This run uses the IHP SG13G2 PDK with a modified .lib file. The gates' delay, capacitance and power values were changed, so the results differ from those of the original IHP SG13G2. The other PDK files (.lef, .gds, wire RC) are unchanged.

**src/rtl/brush_stamp_writer.sv**
```systemverilog
// brush_stamp_writer: turns the cursor position into a square brush
// of material pixels. It writes one pixel per cycle and clips at the screen edges.
module brush_stamp_writer #(
  parameter int COLUMNS    = 640,
  parameter int ROWS       = 400,
  parameter int ADDR_WIDTH = $clog2(COLUMNS*ROWS),
  parameter int DATA_WIDTH = 2,
  parameter int BRUSH_SIZE = 4,
  localparam int XW = $clog2(COLUMNS),
  localparam int YW = $clog2(ROWS)
) (
  input  logic                  clk_i,
  input  logic                  reset_i,
  input  logic                  draw_en_i,
  input  logic [XW-1:0]         mouse_x_position_i,
  input  logic [YW-1:0]         mouse_y_position_i,
  input  logic [DATA_WIDTH-1:0] material_i,
  output logic [ADDR_WIDTH-1:0] ram_wr_address_o,
  output logic [DATA_WIDTH-1:0] ram_wr_data_o,
  output logic                  ram_wr_en_o,
  output logic                  busy_o,
  output logic                  stamp_done_o
);

  // 5 bits hold any offset 0..15 of a brush up to 16 wide
  localparam int CW  = 5;
  localparam int PXW = XW + CW;
  localparam int PYW = YW + CW;
  localparam int MW  = PYW + XW + PXW;
  localparam logic [CW-1:0] BM1 = CW'(BRUSH_SIZE - 1);

  typedef enum logic [1:0] {
    S_IDLE,
    S_WRITE,
    S_DONE
  } state_t;

  state_t                r_state;
  logic [XW-1:0]         r_base_x;
  logic [YW-1:0]         r_base_y;
  logic [DATA_WIDTH-1:0] r_mat;
  logic [CW-1:0]         r_dx;
  logic [CW-1:0]         r_dy;
  logic [XW-1:0]         r_last_x;
  logic [YW-1:0]         r_last_y;
  logic [DATA_WIDTH-1:0] r_last_mat;
  logic                  r_last_valid;
  logic [ADDR_WIDTH-1:0] r_addr;
  logic [DATA_WIDTH-1:0] r_data;
  logic                  r_en;
  logic                  r_busy;
  logic                  r_done;

  logic                  w_dup;
  logic                  w_start;
  logic                  w_last_pix;
  logic [XW-1:0]         w_src_x;
  logic [YW-1:0]         w_src_y;
  logic [CW-1:0]         w_nx;
  logic [CW-1:0]         w_ny;
  logic [PXW-1:0]        w_px;
  logic [PYW-1:0]        w_py;
  logic [MW-1:0]         w_addr_full;
  logic                  w_in;

  // Next pixel: (0,0) of the live cursor when idle, else the next brush offset
  always_comb begin
    w_dup = r_last_valid
         && (mouse_x_position_i == r_last_x)
         && (mouse_y_position_i == r_last_y)
         && (material_i == r_last_mat);
    w_start    = (r_state == S_IDLE) && draw_en_i && !w_dup;
    w_last_pix = (r_dx == BM1) && (r_dy == BM1);
    w_src_x    = r_base_x;
    w_src_y    = r_base_y;
    w_nx       = '0;
    w_ny       = '0;
    if (r_state == S_IDLE) begin
      w_src_x = mouse_x_position_i;
      w_src_y = mouse_y_position_i;
    end else if (r_dx == BM1) begin
      w_ny = r_dy + CW'(1);
    end else begin
      w_nx = r_dx + CW'(1);
      w_ny = r_dy;
    end
    w_px = {{CW{1'b0}}, w_src_x} + {{XW{1'b0}}, w_nx};
    w_py = {{CW{1'b0}}, w_src_y} + {{YW{1'b0}}, w_ny};
    w_addr_full = MW'(w_py) * MW'(COLUMNS) + MW'(w_px);
    w_in = (w_px < PXW'(COLUMNS)) && (w_py < PYW'(ROWS));
  end

  // Stamp sequencer with registered write port and status outputs
  always_ff @(posedge clk_i) begin
    if (!reset_i) begin
      r_state      <= S_IDLE;
      r_base_x     <= '0;
      r_base_y     <= '0;
      r_mat        <= '0;
      r_dx         <= '0;
      r_dy         <= '0;
      r_last_x     <= '0;
      r_last_y     <= '0;
      r_last_mat   <= '0;
      r_last_valid <= 1'b0;
      r_addr       <= '0;
      r_data       <= '0;
      r_en         <= 1'b0;
      r_busy       <= 1'b0;
      r_done       <= 1'b0;
    end else begin
      unique case (r_state)
        S_IDLE: begin
          r_en   <= 1'b0;
          r_done <= 1'b0;
          if (w_start) begin
            r_state  <= S_WRITE;
            r_base_x <= mouse_x_position_i;
            r_base_y <= mouse_y_position_i;
            r_mat    <= material_i;
            r_dx     <= '0;
            r_dy     <= '0;
            r_busy   <= 1'b1;
            r_addr   <= ADDR_WIDTH'(w_addr_full);
            r_data   <= material_i;
            r_en     <= w_in;
          end
        end
        S_WRITE: begin
          if (w_last_pix) begin
            r_state      <= S_DONE;
            r_en         <= 1'b0;
            r_done       <= 1'b1;
            r_last_x     <= r_base_x;
            r_last_y     <= r_base_y;
            r_last_mat   <= r_mat;
            r_last_valid <= 1'b1;
          end else begin
            r_dx   <= w_nx;
            r_dy   <= w_ny;
            r_addr <= ADDR_WIDTH'(w_addr_full);
            r_data <= r_mat;
            r_en   <= w_in;
          end
        end
        S_DONE: begin
          r_state <= S_IDLE;
          r_done  <= 1'b0;
          r_busy  <= 1'b0;
          r_dx    <= '0;
          r_dy    <= '0;
        end
        default: begin
          r_state <= S_IDLE;
          r_en    <= 1'b0;
          r_busy  <= 1'b0;
          r_done  <= 1'b0;
        end
      endcase
    end
  end

  assign ram_wr_address_o = r_addr;
  assign ram_wr_data_o    = r_data;
  assign ram_wr_en_o      = r_en;
  assign busy_o           = r_busy;
  assign stamp_done_o     = r_done;

endmodule

```
**config.mk**
```make
export PLATFORM = ihp-sg13g2
export DESIGN_NAME = brush_stamp_writer
export DESIGN_NICKNAME = d
export VERILOG_FILES = /design/src/rtl/brush_stamp_writer.sv
export SDC_FILE = /design/constraint.sdc
export NUM_CORES = 1
export LEC_CHECK = 0
export ABC_CLOCK_PERIOD_IN_PS = 3600
export BUFFER_PORTS_ARGS = -buffer_cell sg13g2_buf_2
export CELL_PAD_IN_SITES_DETAIL_PLACEMENT = 1
export CELL_PAD_IN_SITES_GLOBAL_PLACEMENT = 2
export CORE_MARGIN = 20
export CORE_UTILIZATION = 40
export CTS_BUF_LIST = sg13g2_buf_8
export DETAILED_ROUTE_END_ITERATION = 10
export LIB_FILES = /design/modified/sg13g2_stdcell_typ_1p20V_25C.lib
export PLACE_DENSITY = 0.83
export SETUP_SLACK_MARGIN = 0.15
export SLEW_MARGIN = 40
export SYNTH_ARGS = -nofsm -noshare
export SYNTH_HDL_FRONTEND = slang
export SYNTH_SLANG_ARGS = --single-unit
```
**constraint.sdc**
```tcl
create_clock -name clk_i -period 3.6 [get_ports clk_i]
set_input_delay 0.72 -clock clk_i [delete_from_list [all_inputs] [get_ports clk_i]]
set_output_delay 0.72 -clock clk_i [all_outputs]
set_load 0.05 [all_outputs]
```
**ihp-sg13g2_excerpts/config.mk**
```make
# Some lines of ihp-sg13g2/config.mk
# A value set with ?= is a default, which the design's own settings replace.
export DONT_USE_CELLS += \
sg13g2_lgcp_1 \
sg13g2_sighold \
sg13g2_slgcp_1 \
sg13g2_dfrbp_2
export CORE_MARGIN ?= 17.5
export PLACE_DENSITY ?= 0.65
export MIN_ROUTING_LAYER    ?= Metal2
export MAX_ROUTING_LAYER    ?= Metal5
```
**ihp-sg13g2_excerpts/tech.lef**
```lef
# Some lines of ihp-sg13g2/lef/sg13g2_tech.lef
LAYER Metal1
  TYPE ROUTING ;
  DIRECTION HORIZONTAL ;
  PITCH 0.42 ;
  WIDTH 0.16 ;
END Metal1
LAYER Metal2
  TYPE ROUTING ;
  DIRECTION VERTICAL ;
  PITCH 0.48 ;
  WIDTH 0.20 ;
END Metal2
LAYER Metal3
  TYPE ROUTING ;
  DIRECTION HORIZONTAL ;
  PITCH 0.42 ;
  WIDTH 0.20 ;
END Metal3
LAYER Metal4
  TYPE ROUTING ;
  DIRECTION VERTICAL ;
  PITCH 0.48 ;
  WIDTH 0.20 ;
END Metal4
LAYER Metal5
  TYPE ROUTING ;
  DIRECTION HORIZONTAL ;
  PITCH 0.42 ;
  WIDTH 0.20 ;
END Metal5
# Some lines of ihp-sg13g2/lef/sg13g2_stdcell.lef
SITE CoreSite
  CLASS CORE ;
  SIZE 0.48 BY 3.78 ;
END CoreSite
```
**ihp-sg13g2_excerpts/setRC.tcl**
```tcl
# Some lines of ihp-sg13g2/setRC.tcl
# Resistance in kohm and capacitance in pF, per um of wire. Final timing uses extracted values instead.
set_layer_rc -layer Metal2 -resistance 2.53519E-03 -capacitance 1.69121E-04
set_layer_rc -layer Metal3 -resistance 1.54329E-03 -capacitance 1.82832E-04
set_layer_rc -layer Metal4 -resistance 6.31424E-04 -capacitance 1.66454E-04
set_layer_rc -layer Metal5 -resistance 6.84051E-04 -capacitance 8.57431E-05
set_wire_rc -signal -resistance 2.07259E-03 -capacitance 1.73072E-04
set_wire_rc -clock -resistance 2.48603E-03 -capacitance 1.44812E-04
```
**ihp-sg13g2_excerpts/modified/cells.lib**
```liberty
/* modified .lib (not the original values) */
/* An excerpt, not the whole library; the values are the modified ones that the flow read. It holds,
   for a selection of cell families, the type with the most total area after synthesis. Some cells
   of the worst setup path after layout are included. Delay tables are given for some arcs of that
   path, cut to the rows and columns near its slews and loads. Where several tables fit an arc's
   edges, the slowest sets its delay; tables that set no delay on this path are left out. Further
   tables are examples, with their first few index points only. Other cells, attributes and tables
   are omitted. */
/* /design/modified/sg13g2_stdcell_typ_1p20V_25C.lib (modified) */
library (sg13g2_stdcell_typ_1p20V_25C) {
  delay_model : table_lookup;
  capacitive_load_unit (1,pf);
  leakage_power_unit : "1pW";
  time_unit : "1ns";
  voltage_unit : "1V";
  nom_voltage : 1.2;
  power_lut_template (POWER_7x7ds1) {
    variable_1 : input_transition_time;
    variable_2 : total_output_net_capacitance;
  }
  lu_table_template (TIMING_DELAY_7x7ds1) {
    variable_1 : input_net_transition;
    variable_2 : total_output_net_capacitance;
  }
  power_lut_template (passive_POWER_7x1ds1) {
    variable_1 : input_transition_time;
  }
  cell (sg13g2_a21oi_1) {
    area : 9.072;
    cell_leakage_power : 61.8176;
    pin (Y) {
      direction : "output";
      function : "!((A1*A2)+B1)";
      max_capacitance : 0.3;
      internal_power () {
        related_pin : "B1";
        rise_power (POWER_7x7ds1) {
          index_1 ("0.0186, 0.0966, 0.174");
          index_2 ("0.001, 0.0234, 0.039");
          values ( \
            "0.00163154, 0.00195706, 0.00192703", \
            "0.00158829, 0.00177601, 0.00181095", \
            "0.00170033, 0.00172032, 0.0017636" \
          );
        }
      }
    }
    pin (A1) {
      direction : "input";
      capacitance : 0.00403865;
      rise_capacitance : 0.00400113;
      fall_capacitance : 0.00407617;
    }
    pin (A2) {
      direction : "input";
      capacitance : 0.00408632;
      rise_capacitance : 0.0041484;
      fall_capacitance : 0.00402423;
    }
    pin (B1) {
      direction : "input";
      capacitance : 0.00385691;
      rise_capacitance : 0.00395139;
      fall_capacitance : 0.00376244;
    }
  }
  cell (sg13g2_a221oi_1) {
    area : 14.5152;
    pin (Y) {
      direction : "output";
      function : "!((A1*A2)+(B1*B2)+C1)";
      max_capacitance : 0.3;
      timing () {
        related_pin : "A2";
        timing_sense : negative_unate;
        timing_type : combinational;
        when : "(A1 * !B1 * !B2 * !C1)";
        cell_fall (TIMING_DELAY_7x7ds1) {
          index_1 ("0.3294, 0.6408");
          index_2 ("0.001, 0.0234");
          values ( \
            "0.131503, 0.251197", \
            "0.176876, 0.330955" \
          );
        }
      }
    }
    pin (A1) {
      direction : "input";
      capacitance : 0.00397518;
      rise_capacitance : 0.00394128;
      fall_capacitance : 0.00400908;
    }
    pin (A2) {
      direction : "input";
      capacitance : 0.00402331;
      rise_capacitance : 0.00408802;
      fall_capacitance : 0.00395861;
    }
    pin (B1) {
      direction : "input";
      capacitance : 0.00391887;
      rise_capacitance : 0.00390772;
      fall_capacitance : 0.00393002;
    }
    pin (B2) {
      direction : "input";
      capacitance : 0.00404759;
      rise_capacitance : 0.00413423;
      fall_capacitance : 0.00396096;
    }
    pin (C1) {
      direction : "input";
      capacitance : 0.00382691;
      rise_capacitance : 0.00393072;
      fall_capacitance : 0.0037231;
    }
  }
  cell (sg13g2_and2_1) {
    area : 9.072;
    cell_leakage_power : 79.8138;
    pin (X) {
      direction : "output";
      function : "(A*B)";
      max_capacitance : 0.3;
      timing () {
        related_pin : "A";
        timing_sense : positive_unate;
        timing_type : combinational;
        cell_rise (TIMING_DELAY_7x7ds1) {
          index_1 ("0.0186, 0.0966");
          index_2 ("0.001, 0.0234, 0.039");
          values ( \
            "0.0590048, 0.120223, 0.159119", \
            "0.0876536, 0.149738, 0.188566" \
          );
        }
      }
    }
    pin (A) {
      direction : "input";
      capacitance : 0.00279682;
      rise_capacitance : 0.00279881;
      fall_capacitance : 0.00279481;
    }
    pin (B) {
      direction : "input";
      capacitance : 0.00278973;
      rise_capacitance : 0.00284845;
      fall_capacitance : 0.00273101;
    }
  }
  cell (sg13g2_buf_1) {
    area : 7.2576;
    cell_leakage_power : 76.1187;
    pin (X) {
      direction : "output";
      function : "A";
      max_capacitance : 0.3;
      timing () {
        related_pin : "A";
        timing_sense : positive_unate;
        timing_type : combinational;
        cell_fall (TIMING_DELAY_7x7ds1) {
          index_1 ("0.0186, 0.0966");
          index_2 ("0.0234, 0.039, 0.0648");
          values ( \
            "0.0701292, 0.0928031, 0.130109", \
            "0.0923884, 0.115105, 0.152441" \
          );
        }
      }
    }
    pin (A) {
      direction : "input";
      capacitance : 0.00242183;
      rise_capacitance : 0.00245322;
      fall_capacitance : 0.00239043;
    }
  }
  cell (sg13g2_dfrbpq_1) {
    area : 48.9888;
    cell_leakage_power : 321.625;
    pin (Q) {
      direction : "output";
      function : "IQ";
      max_capacitance : 0.3;
      timing () {
        related_pin : "CLK";
        timing_sense : non_unate;
        timing_type : rising_edge;
        cell_fall (TIMING_DELAY_7x7ds1) {
          index_1 ("0.0186, 0.0966");
          index_2 ("0.001, 0.0234, 0.039");
          values ( \
            "0.126514, 0.171477, 0.199859", \
            "0.157353, 0.202419, 0.230914" \
          );
        }
      }
    }
    pin (CLK) {
      direction : "input";
      capacitance : 0.00362828;
      rise_capacitance : 0.00388985;
      fall_capacitance : 0.00332312;
      internal_power () {
        rise_power (passive_POWER_7x1ds1) {
          index_1 ("0.0186, 0.0966");
          values ( \
            "0.0106049, 0.0102341" \
          );
        }
      }
    }
    pin (D) {
      direction : "input";
      capacitance : 0.0018597;
      rise_capacitance : 0.00184648;
      fall_capacitance : 0.00187293;
    }
    pin (RESET_B) {
      direction : "input";
      capacitance : 0.00666352;
      rise_capacitance : 0.00667653;
      fall_capacitance : 0.00665268;
    }
    ff (IQ,IQN) {
      clear : "RESET_B'";
      clocked_on : "CLK";
      next_state : "D";
    }
  }
  cell (sg13g2_inv_1) {
    area : 5.4432;
    cell_leakage_power : 52.9227;
    pin (Y) {
      direction : "output";
      function : "!(A)";
      max_capacitance : 0.3;
      timing () {
        related_pin : "A";
        timing_sense : negative_unate;
        timing_type : combinational;
        cell_rise (TIMING_DELAY_7x7ds1) {
          index_1 ("0.0186, 0.0966");
          index_2 ("0.001, 0.0234");
          values ( \
            "0.0135727, 0.056032", \
            "0.02629, 0.0840701" \
          );
        }
      }
    }
    pin (A) {
      direction : "input";
      capacitance : 0.00324022;
      rise_capacitance : 0.0032987;
      fall_capacitance : 0.00318175;
    }
  }
  cell (sg13g2_mux2_1) {
    area : 18.144;
    cell_leakage_power : 155.194;
    pin (X) {
      direction : "output";
      function : "(!S*A0)+(S*A1)";
      max_capacitance : 0.3;
      timing () {
        related_pin : "S";
        timing_sense : positive_unate;
        timing_type : combinational;
        when : "(!A0 * A1)";
        cell_fall (TIMING_DELAY_7x7ds1) {
          index_1 ("0.0186, 0.0966, 0.174");
          index_2 ("0.001, 0.0234");
          values ( \
            "0.0746794, 0.120131", \
            "0.0957168, 0.141326", \
            "0.110875, 0.157412" \
          );
        }
      }
    }
    pin (A0) {
      direction : "input";
      capacitance : 0.00417083;
      rise_capacitance : 0.00423451;
      fall_capacitance : 0.00410712;
    }
    pin (A1) {
      direction : "input";
      capacitance : 0.00432692;
      rise_capacitance : 0.00439035;
      fall_capacitance : 0.00426348;
    }
    pin (S) {
      direction : "input";
      capacitance : 0.00757546;
      rise_capacitance : 0.00764488;
      fall_capacitance : 0.00750604;
    }
  }
  cell (sg13g2_nand2_1) {
    area : 7.2576;
    cell_leakage_power : 51.9972;
    pin (Y) {
      direction : "output";
      function : "!(A*B)";
      max_capacitance : 0.3;
    }
    pin (A) {
      direction : "input";
      capacitance : 0.00363627;
      rise_capacitance : 0.00368883;
      fall_capacitance : 0.00358372;
    }
    pin (B) {
      direction : "input";
      capacitance : 0.00375243;
      rise_capacitance : 0.003901;
      fall_capacitance : 0.00360385;
    }
  }
  cell (sg13g2_nand4_1) {
    area : 10.8864;
    pin (Y) {
      direction : "output";
      function : "!(A*B*C*D)";
      max_capacitance : 0.3;
      timing () {
        related_pin : "D";
        timing_sense : negative_unate;
        timing_type : combinational;
        cell_rise (TIMING_DELAY_7x7ds1) {
          index_1 ("0.0186, 0.0966, 0.174");
          index_2 ("0.001, 0.0234");
          values ( \
            "0.028025, 0.0820951", \
            "0.0554144, 0.118045", \
            "0.071796, 0.147933" \
          );
        }
      }
    }
    pin (A) {
      direction : "input";
      capacitance : 0.0036175;
      rise_capacitance : 0.00365711;
      fall_capacitance : 0.00357787;
    }
    pin (B) {
      direction : "input";
      capacitance : 0.00379303;
      rise_capacitance : 0.00391479;
      fall_capacitance : 0.00367125;
    }
    pin (C) {
      direction : "input";
      capacitance : 0.00381663;
      rise_capacitance : 0.00395441;
      fall_capacitance : 0.00367885;
    }
    pin (D) {
      direction : "input";
      capacitance : 0.00377917;
      rise_capacitance : 0.0039328;
      fall_capacitance : 0.00362555;
    }
  }
  cell (sg13g2_nor2_1) {
    area : 7.2576;
    cell_leakage_power : 70.485;
    pin (Y) {
      direction : "output";
      function : "!(A+B)";
      max_capacitance : 0.3;
    }
    pin (A) {
      direction : "input";
      capacitance : 0.0031319;
      rise_capacitance : 0.00310255;
      fall_capacitance : 0.00316126;
    }
    pin (B) {
      direction : "input";
      capacitance : 0.00300663;
      rise_capacitance : 0.00308255;
      fall_capacitance : 0.0029307;
    }
  }
  cell (sg13g2_nor4_2) {
    area : 21.7728;
    pin (Y) {
      direction : "output";
      function : "!(A+B+C+D)";
      max_capacitance : 0.6;
      timing () {
        related_pin : "A";
        timing_sense : negative_unate;
        timing_type : combinational;
        cell_rise (TIMING_DELAY_7x7ds1) {
          index_1 ("0.0186, 0.0966, 0.174");
          index_2 ("0.001, 0.0468");
          values ( \
            "0.112316, 0.389975", \
            "0.138027, 0.416241", \
            "0.154847, 0.435971" \
          );
        }
      }
    }
    pin (A) {
      direction : "input";
      capacitance : 0.00593165;
      rise_capacitance : 0.00586312;
      fall_capacitance : 0.00600016;
    }
    pin (B) {
      direction : "input";
      capacitance : 0.00588867;
      rise_capacitance : 0.0058708;
      fall_capacitance : 0.00590654;
    }
    pin (C) {
      direction : "input";
      capacitance : 0.00584222;
      rise_capacitance : 0.00587115;
      fall_capacitance : 0.00581329;
    }
    pin (D) {
      direction : "input";
      capacitance : 0.00569999;
      rise_capacitance : 0.00589024;
      fall_capacitance : 0.00550974;
    }
  }
  cell (sg13g2_o21ai_1) {
    area : 9.072;
    cell_leakage_power : 82.316;
    pin (Y) {
      direction : "output";
      function : "!((A1+A2)*B1)";
      max_capacitance : 0.3;
      timing () {
        related_pin : "A1";
        timing_sense : negative_unate;
        timing_type : combinational;
        cell_rise (TIMING_DELAY_7x7ds1) {
          index_1 ("0.0186, 0.0966, 0.174");
          index_2 ("0.001, 0.0234");
          values ( \
            "0.046789, 0.156539", \
            "0.0667438, 0.179222", \
            "0.0797188, 0.198635" \
          );
        }
      }
    }
    pin (A1) {
      direction : "input";
      capacitance : 0.00418072;
      rise_capacitance : 0.00429558;
      fall_capacitance : 0.00406586;
    }
    pin (A2) {
      direction : "input";
      capacitance : 0.00414234;
      rise_capacitance : 0.00437415;
      fall_capacitance : 0.00391054;
    }
    pin (B1) {
      direction : "input";
      capacitance : 0.00397994;
      rise_capacitance : 0.00409153;
      fall_capacitance : 0.00386835;
    }
  }
  cell (sg13g2_or2_1) {
    area : 9.072;
    cell_leakage_power : 94.2139;
    pin (X) {
      direction : "output";
      function : "(A+B)";
      max_capacitance : 0.3;
    }
    pin (A) {
      direction : "input";
      capacitance : 0.00360437;
      rise_capacitance : 0.00359058;
      fall_capacitance : 0.00361816;
    }
    pin (B) {
      direction : "input";
      capacitance : 0.0033538;
      rise_capacitance : 0.00342948;
      fall_capacitance : 0.00327809;
    }
  }
  cell (sg13g2_or4_2) {
    area : 16.3296;
    pin (X) {
      direction : "output";
      function : "(A+B+C+D)";
      max_capacitance : 0.6;
      timing () {
        related_pin : "B";
        timing_sense : positive_unate;
        timing_type : combinational;
        cell_fall (TIMING_DELAY_7x7ds1) {
          index_1 ("0.0186, 0.0966, 0.174");
          index_2 ("0.001, 0.0468");
          values ( \
            "0.208586, 0.305579", \
            "0.232996, 0.329928", \
            "0.252238, 0.349441" \
          );
        }
      }
    }
    pin (A) {
      direction : "input";
      capacitance : 0.00374916;
      rise_capacitance : 0.00376476;
      fall_capacitance : 0.00373356;
    }
    pin (B) {
      direction : "input";
      capacitance : 0.00364289;
      rise_capacitance : 0.00368977;
      fall_capacitance : 0.00359601;
    }
    pin (C) {
      direction : "input";
      capacitance : 0.00359671;
      rise_capacitance : 0.00366784;
      fall_capacitance : 0.00352558;
    }
    pin (D) {
      direction : "input";
      capacitance : 0.00347197;
      rise_capacitance : 0.00362546;
      fall_capacitance : 0.00331849;
    }
  }
  cell (sg13g2_tiehi) {
    area : 7.2576;
    cell_leakage_power : 59.2274;
    pin (L_HI) {
      direction : "output";
      function : "1";
    }
  }
  cell (sg13g2_xnor2_1) {
    area : 14.5152;
    cell_leakage_power : 225.93;
    pin (Y) {
      direction : "output";
      function : "!(A^B)";
      max_capacitance : 0.3;
      timing () {
        related_pin : "B";
        timing_sense : non_unate;
        timing_type : combinational;
        cell_rise (TIMING_DELAY_7x7ds1) {
          index_1 ("0.0186, 0.0966");
          index_2 ("0.001, 0.0234, 0.039");
          values ( \
            "0.0527968, 0.201835, 0.302661", \
            "0.0844918, 0.24217, 0.34332" \
          );
        }
      }
      internal_power () {
        related_pin : "B";
        rise_power (POWER_7x7ds1) {
          index_1 ("0.0186, 0.0966");
          index_2 ("0.001, 0.0234");
          values ( \
            "0.00628418, 0.00625806", \
            "0.0060178, 0.00614234" \
          );
        }
      }
    }
    pin (A) {
      direction : "input";
      capacitance : 0.00736454;
      rise_capacitance : 0.00740802;
      fall_capacitance : 0.00732107;
    }
    pin (B) {
      direction : "input";
      capacitance : 0.00666569;
      rise_capacitance : 0.00669359;
      fall_capacitance : 0.00663778;
    }
  }
}
```
The following results are with the modified .lib, not the original.
# --- Word-level counts from Yosys, hierarchy flattened ---
# Index checks and enable logic that the tools add are counted.
totals:
  elab_cells: 77
  reg_bits: 78
op_classes:
  add_sub_neg: 5
  n_mul: 1
  eq_ne: 10
  n_reduce_logical: 18
  n_lt_le_gt_ge: 2
  muxes: 25
  n_bitwise: 1
ops:
  columns: ["operator", "n"]
  rows:
  - ["18-bit 2-to-1 mux", 2]
  - ["18-bit one-hot mux with 2 select lines", 1]
  - ["5-bit 2-to-1 mux", 7]
  - ["5-bit one-hot mux with 3 select lines", 2]
  - ["18-bit by 11-bit adder with 18-bit output", 1]
  - ["10-bit by 5-bit adder with 11-bit output", 1]
  - ["11-bit by 10-bit less-than comparator with 1-bit output (second input constant)", 1]
  - ["10-bit by 3-bit multiplier with 11-bit output (second input constant)", 1]
  - ["5-bit by 1-bit adder with 5-bit output (second input constant)", 2]
  - ["9-bit by 5-bit adder with 10-bit output", 1]
  - ["10-bit equality test", 1]
  - ["5-bit by 2-bit equality test with 1-bit output (second input constant)", 2]
  - ["10-bit by 9-bit less-than comparator with 1-bit output (second input constant)", 1]
  - ["10-bit 2-to-1 mux", 1]
  - ["2-bit AND reduction", 5]
  - ["9-bit equality test", 1]
  - ["9-bit 2-to-1 mux", 1]
  - ["2-bit 2-to-1 mux", 4]
  - ["2-bit one-hot mux with 2 select lines", 2]
  - ["1-bit logical AND", 7]
  - ["2-bit != test (second input constant)", 3]
  - ["3-bit AND reduction", 2]
  - ["1-bit 2-to-1 mux", 3]
  - ["1-bit one-hot mux with 3 select lines", 1]
  - ["other kinds (9)", 9]

# --- Longest topological paths before layout ---
depth:
  word_depth: 8
  ltp_mapped: 19

# --- Least setup slack after synthesis ---
# No wires, ideal clock.
synth_path:
  path_type: "input to register"
  start: "input port mouse_y_position_i[3]"
  end: "register r_addr[17], in the netlist ram_wr_address_o[17]"
  required_time_ns: 3.498
  t_arrival_ns: 2.618
  path_stages: 13
  setup_time_ns: 0.102
  slack_ns: 0.880
  path_cell_list: "nand2b_1 > nand4_1 > a221oi_1 > xnor2_1 > nor3_1 > or4_2 > nor3_2 > nor3_2 > mux2_1 > nor4_2 > nor2_1 > a22oi_1 > nand3b_1"
synth_between:
  elab_chain_len: 7
  elab_cells_between_ends: 14
  cone_classes: "2 x add/sub; 1 x mul; 2 x eq/ne; 4 x mux; 5 x reduce/logical"
synth_rtl:
  columns: ["element", "line_no", "text"]
  rows:
  - ["start, declared", "16", "input logic [YW-1:0] mouse_y_position_i,"]
  - ["branches (longest 7 deep; another with 18-bit by 11-bit adder with 18-bit output)", null, null]
  - ["end signal, assigned", "124", "r_addr <= ADDR_WIDTH'(w_addr_full);"]
  - ["end signal, assigned", "141", "r_addr <= ADDR_WIDTH'(w_addr_full);"]
  - ["end, declared", "48", "logic [ADDR_WIDTH-1:0] r_addr;"]
# Several ways; the timed one is not identified. The select of a mux whose other input is x is not followed.
# A chain may end at the register's enable or synchronous reset.

# --- Worst setup path after layout ---
layout_path:
  start: "register r_dx[3]"
  end: "register r_addr[17], in the netlist ram_wr_address_o[17]"
layout_between:
  elab_chain_len: 8
  elab_cells_between_ends: 16
  cone_classes: "4 x add/sub; 1 x mul; 2 x eq/ne; 7 x mux; 2 x reduce/logical"
layout_rtl:
  columns: ["element", "line_no", "text"]
  rows:
  - ["start, declared", "42", "logic [CW-1:0] r_dx;"]
  - ["start signal, assigned", "139", "r_dx <= w_nx;"]
  - ["5-bit by 2-bit equality test with 1-bit output", "73, 81", null]
  - ["5-bit 2-to-1 mux", "81", "end else if (r_dx == BM1) begin"]
  - ["5-bit 2-to-1 mux", "78", "if (r_state == S_IDLE) begin"]
  - ["9-bit by 5-bit adder with 10-bit output", "88", "w_py = {{CW{1'b0}}, w_src_y} + {{YW{1'b0}}, w_ny};"]
  - ["10-bit by 3-bit multiplier with 11-bit output", "89", "w_addr_full = MW'(w_py) * MW'(COLUMNS) + MW'(w_px);"]
  - ["18-bit by 11-bit adder with 18-bit output", "89", null]
  - ["18-bit 2-to-1 mux, on equally long branches", "130, 116", null]
  - ["18-bit one-hot mux with 2 select lines", "112", "unique case (r_state)"]
# Parallel ways exist; a longest one is shown, timed or not. The select of a mux whose other input is x is not followed.

# --- Cells and area after synthesis, for the excerpt's cell types ---
synth_cell_usage:
  columns: ["cell", "n", "area_um2"]
  rows:
  - ["dfrbpq_1", 78, 3821.1]
  - ["a21oi_1", 98, 889.1]
  - ["xnor2_1", 51, 740.3]
  - ["nor2_1", 97, 704.0]
  - ["nand2_1", 81, 587.9]
  - ["o21ai_1", 58, 526.2]
  - ["buf_1", 45, 326.6]
  - ["mux2_1", 11, 199.6]
  - ["a221oi_1", 13, 188.7]
  - ["and2_1", 17, 154.2]
  - ["nand4_1", 12, 130.6]
  - ["inv_1", 17, 92.5]
  - ["or2_1", 10, 90.7]
  - ["nor4_2", 3, 65.3]
  - ["or4_2", 1, 16.3]
  - ["tiehi", 1, 7.3]
  - ["other types (26)", 213, 2543.2]
  - ["total", 806, 11083.6]

# --- Worst setup path after layout, arc by arc ---
# With extracted wires. A load is pins plus wire; the timer also models wire resistance, so a delay can differ from the table's value at that load.
layout_launch:
  path_type: "register to register"
  launch_clock_arrival_ns: 0.1447
layout_path_arcs:
  columns: ["cell", "pins", "edges", "wire_delay_in_ns", "in_slew_ns", "fanout", "load_pF", "arc_delay_ns"]
  rows:
  - ["dfrbpq_1", "CLK to Q", "rise to fall", 0.0000, 0.0209, 5, 0.0277, 0.1800]
  - ["or2_2", "A to X", "fall to fall", 0.0003, 0.0744, 7, 0.0336, 0.1823]
  - ["buf_1", "A to X", "fall to fall", 0.0004, 0.0733, 6, 0.0337, 0.1005]
  - ["nor3_1", "B to Y", "fall to rise", 0.0003, 0.0716, 6, 0.0369, 0.4120]
  - ["a221oi_1", "A2 to Y", "rise to fall", 0.0006, 0.4859, 2, 0.0128, 0.2265]
  - ["nand4_1", "D to Y", "fall to rise", 0.0002, 0.1549, 4, 0.0219, 0.1353]
  - ["a221oi_1", "A1 to Y", "rise to fall", 0.0004, 0.1312, 1, 0.0043, 0.1024]
  - ["buf_1", "A to X", "fall to fall", 0.0000, 0.0805, 5, 0.0322, 0.1000]
  - ["xnor2_1", "B to Y", "fall to rise", 0.0010, 0.0687, 4, 0.0265, 0.2480]
  - ["nor3_1", "B to Y", "rise to fall", 0.0002, 0.2717, 1, 0.0076, 0.1176]
  - ["or4_2", "B to X", "fall to fall", 0.0001, 0.0794, 5, 0.0349, 0.2989]
  - ["nor3_2", "B to Y", "fall to rise", 0.0006, 0.0996, 3, 0.0221, 0.1882]
  - ["nor3_2", "C to Y", "rise to fall", 0.0004, 0.1795, 1, 0.0115, 0.0792]
  - ["mux2_1", "S to X", "fall to fall", 0.0001, 0.0610, 1, 0.0090, 0.1022]
  - ["nor4_2", "A to Y", "fall to rise", 0.0001, 0.0354, 4, 0.0210, 0.2386]
  - ["nor2_1", "A to Y", "rise to fall", 0.0004, 0.2293, 1, 0.0051, 0.0937]
  - ["a22oi_1", "A2 to Y", "fall to rise", 0.0000, 0.0626, 1, 0.0048, 0.0896]
  - ["nand3b_1", "C to Y", "rise to fall", 0.0000, 0.0707, 1, 0.0038, 0.0776]
layout_capture:
  t_arrival_ns: 3.1226
  required_time_ns: 3.6515
  slack_ns: 0.5289

The following results are with the modified .lib, not the original.
==> flow_summary.toml <==
[run_status]
status = "finished with violations"
violations = "fanout limit"

[yosys]
ys_seq_area_share_pct = 34.5
synth.most_common_cell = "a21oi_1"
netlist_top_cells_count = "a21oi_1 (98), nor2_1 (97), nand2_1 (81), dfrbpq_1 (78), o21ai_1 (58)"
synth_comb_area_leader = "simple AND/OR/NAND/NOR gates"
syn_area_sq_mm = 0.0111
ys.warnings.count = 1
synth_xor_xnor_area_share_pct = 8.77
synth-compound-area-share_pct = 17.8
synthTopCellsByArea = "dfrbpq_1 (34%), a21oi_1 (8.0%), xnor2_1 (6.7%)"
synth_ff_type = "dfrbpq_1"
synth.largest_area_cell = "dfrbpq_1"
synth_top_area_share_pct = 34.5
synth_area_per_cell_sq_um = 13.8
synth_mux_area_share_pct = 2.52
ys_types = 42
syn_inst = 806
synth-simple-area-share_pct = 28.5
synth-seq-cells = 78

[power_and_ir_drop]
sequentialPowerShare_pct = 54.0
power.share.clock_pct = 25.4
p_leak_uw = 0.845
internal_power_uw = 1610
finalPower_uw = 2240
powerDensity_mw_per_mm2 = 184
power.switching_uw = 634
swShare_pct = 28.3
peakVddDrop_uv = 2830
p_comb_share_pct = 20.6

[sta]
max_slew.worst_pin.slew_ns = 0.531
drv_fanout = 1
holdWs_ns = 0.233
finalCritPeriodShare_pct = 85.3
final_max_slew_viol_count = 0
max_freq_mhz = 326
setup_viol = 0
slew_headroom_pct = 78.8
rsz0062_at_grt = "false"
hold_viol = 0
fin_crit_ns = 3.07
skew_ns = 0.0116
setup_ws_ns = 0.529
finalSetupTns_ns = 0

[placed_design]
port_buffers = 46
dpl.hpwl_um = 22200
numPlacedInstances = 928
dpl_worst_slack_ns = 0.568
routabilityCongestion = 0.504

[floorplanning]
num_rows = 43
tap_cells = 0
core_area_sq_mm = 0.0270
die_h_um = 206
die_area_sq_mm = 0.0426
ios = 47
initial_core_util_pct = 41.1
dieWidth_um = 206

[clock_tree]
cts_buffer_depth = 2
hold_buffers = 0
clock_latency_ns = 0.15
post-cts-setup-buffers = 0
cts_resized = 0
clkTransAtPathRegs_ns = 0.02
root_buffer = "buf_8"
cts_tree = "built"
numCtsBuffers = 17
h-tree-depth = 4
cts.sinks = 78

[cells_and_area]
fin_nets = 971
area_delta_synth_final_pct = 10.1
antennaDiodeCount = 0
stdcell_count = 947
drive_above_1_share_pct = 9.29

[worst_setup_path]
cp_max_fo = 7
startpoint_type = "flop"
arrival_ns = 3.12
worstPathRequired_ns = 3.65
ff2ff_path_depth = 17
cp-end-kind = "flop"
worstSetupPathType = "flop to flop"

[global_routing]
grt_max_degree = 17
antenna_found_initial = 0
grt-ovfl-total = 0
grtUsageTotal_pct = 8.81
grt_pass1_wl_um = 42600
grt_pass1_vias = 6212

[route]
first_pass_iters = 4
post_drt_wl_per_cell_um = 28.8
drc = 0
drtIter0Drc = 328
drt-total-wl_um = 27300
via_count = 5971
drtAntennaViolNets = 0
vias_per_cell = 6.31

[worst_hold_path]
hold_path_class = "flop to flop"
hold_depth = 2

[job]
maxCapViolCount = 0
==> power by group through the flow <==
stage / clock [uW] / sequential, uW / combinational (uW)
after global placement: 0 / 1220 / 448
after CTS: 582 / 1210 / 463
after floorplan: 0 / 1260 / 306
after detailed placement: 0 / 1220 / 462
final: 570 / 1210 / 463
after global routing: 613 / 1220 / 510
==> layout make-up <==
type,count,area [sq um]
Clock buffer,17,401
Timing Repair Buffer,114,911
Multi-Input combinational cell,639,6380
Inverter,19,111
Tie cell,78,566
Fill cell,2013,14800
Sequential cell,78,3820
Clock inverter,2,10.9
==> per-layer routing <==
layer	GRT usage (%)	vias to the layer above	routed length, um
Metal5	0	-	0
Metal4	0.369	0	826
Metal3	12.7	143	11300
Metal2	23.4	2792	15200
Metal1	-	3036	-
==> through the flow <==
stage,instance area (sq um),util (%)
finish,12200,45.2
global route,12200,45.2
CTS,12200,45.2
detailed placement,11800,43.7
global placement,11800,43.7
floorplan,11600,-
==> layout by cell type (no fill, tap or decap), types with 2 or more instances in the layout <==
cell	instances
a21o_1	13
a21oi_1	98
a21oi_2	2
a221oi_1	13
a22oi_1	16
and2_1	17
and3_1	3
and4_1	4
buf_1	68
buf_2	46
buf_8	17
dfrbpq_1	78
inv_1	19
mux2_1	11
mux2_2	4
nand2_1	81
nand2b_1	16
nand3_1	39
nand3b_1	7
nand4_1	12
nor2_1	97
nor2_2	2
nor2b_1	9
nor3_1	26
nor3_2	5
nor4_1	9
nor4_2	3
o21ai_1	58
or2_1	10
or2_2	3
or3_1	7
or3_2	2
or4_1	3
tiehi	78
xnor2_1	51
xor2_1	16
==> critical path: stages, from the launching register on <==
cell and delay, ns:
dfrbpq_1 0.18, or2_2 0.18, buf_1 0.10, nor3_1 0.41, a221oi_1 0.23, nand4_1 0.14, a221oi_1 0.10, buf_1 0.10
xnor2_1 0.25, nor3_1 0.12, or4_2 0.30, nor3_2 0.19, nor3_2 0.08, mux2_1 0.10, nor4_2 0.24, nor2_1 0.09
a22oi_1 0.09, nand3b_1 0.08
==> worst paths after layout <==
kind	from	end	slack [ns]
setup / recovery	r_dx[3]	ram_wr_address_o[17]	0.53
hold / removal	ram_wr_address_o[15]	ram_wr_address_o[15]	0.23
setup reg to reg	r_dx[3]	ram_wr_address_o[17]	0.53
hold reg to reg	ram_wr_address_o[15]	ram_wr_address_o[15]	0.23
==> state kept, by name (all words and copies together), names as in the netlist <==
signal / cells
ram_wr_address_o: 18
r_mat: 2
r_last_mat: 2
r_last_valid: 1
r_last_y: 9
r_last_x: 10
r_dy: 5
busy_o: 1
r_base_x: 10
ram_wr_en_o: 1
stamp_done_o: 1
ram_wr_data_o: 2
r_state: 2
r_base_y: 9
r_dx: 5
==> cells by family after synthesis <==
group                     after synthesis
AOI/OAI and AO/OA                     200
xor gates and xnor gates               67
buffers and inverters                  88
DFF                                    78
muxes                                  15
other                                   1
and+or+nand+nor                       357
Note: power is estimated with default switching activity, not from simulation.
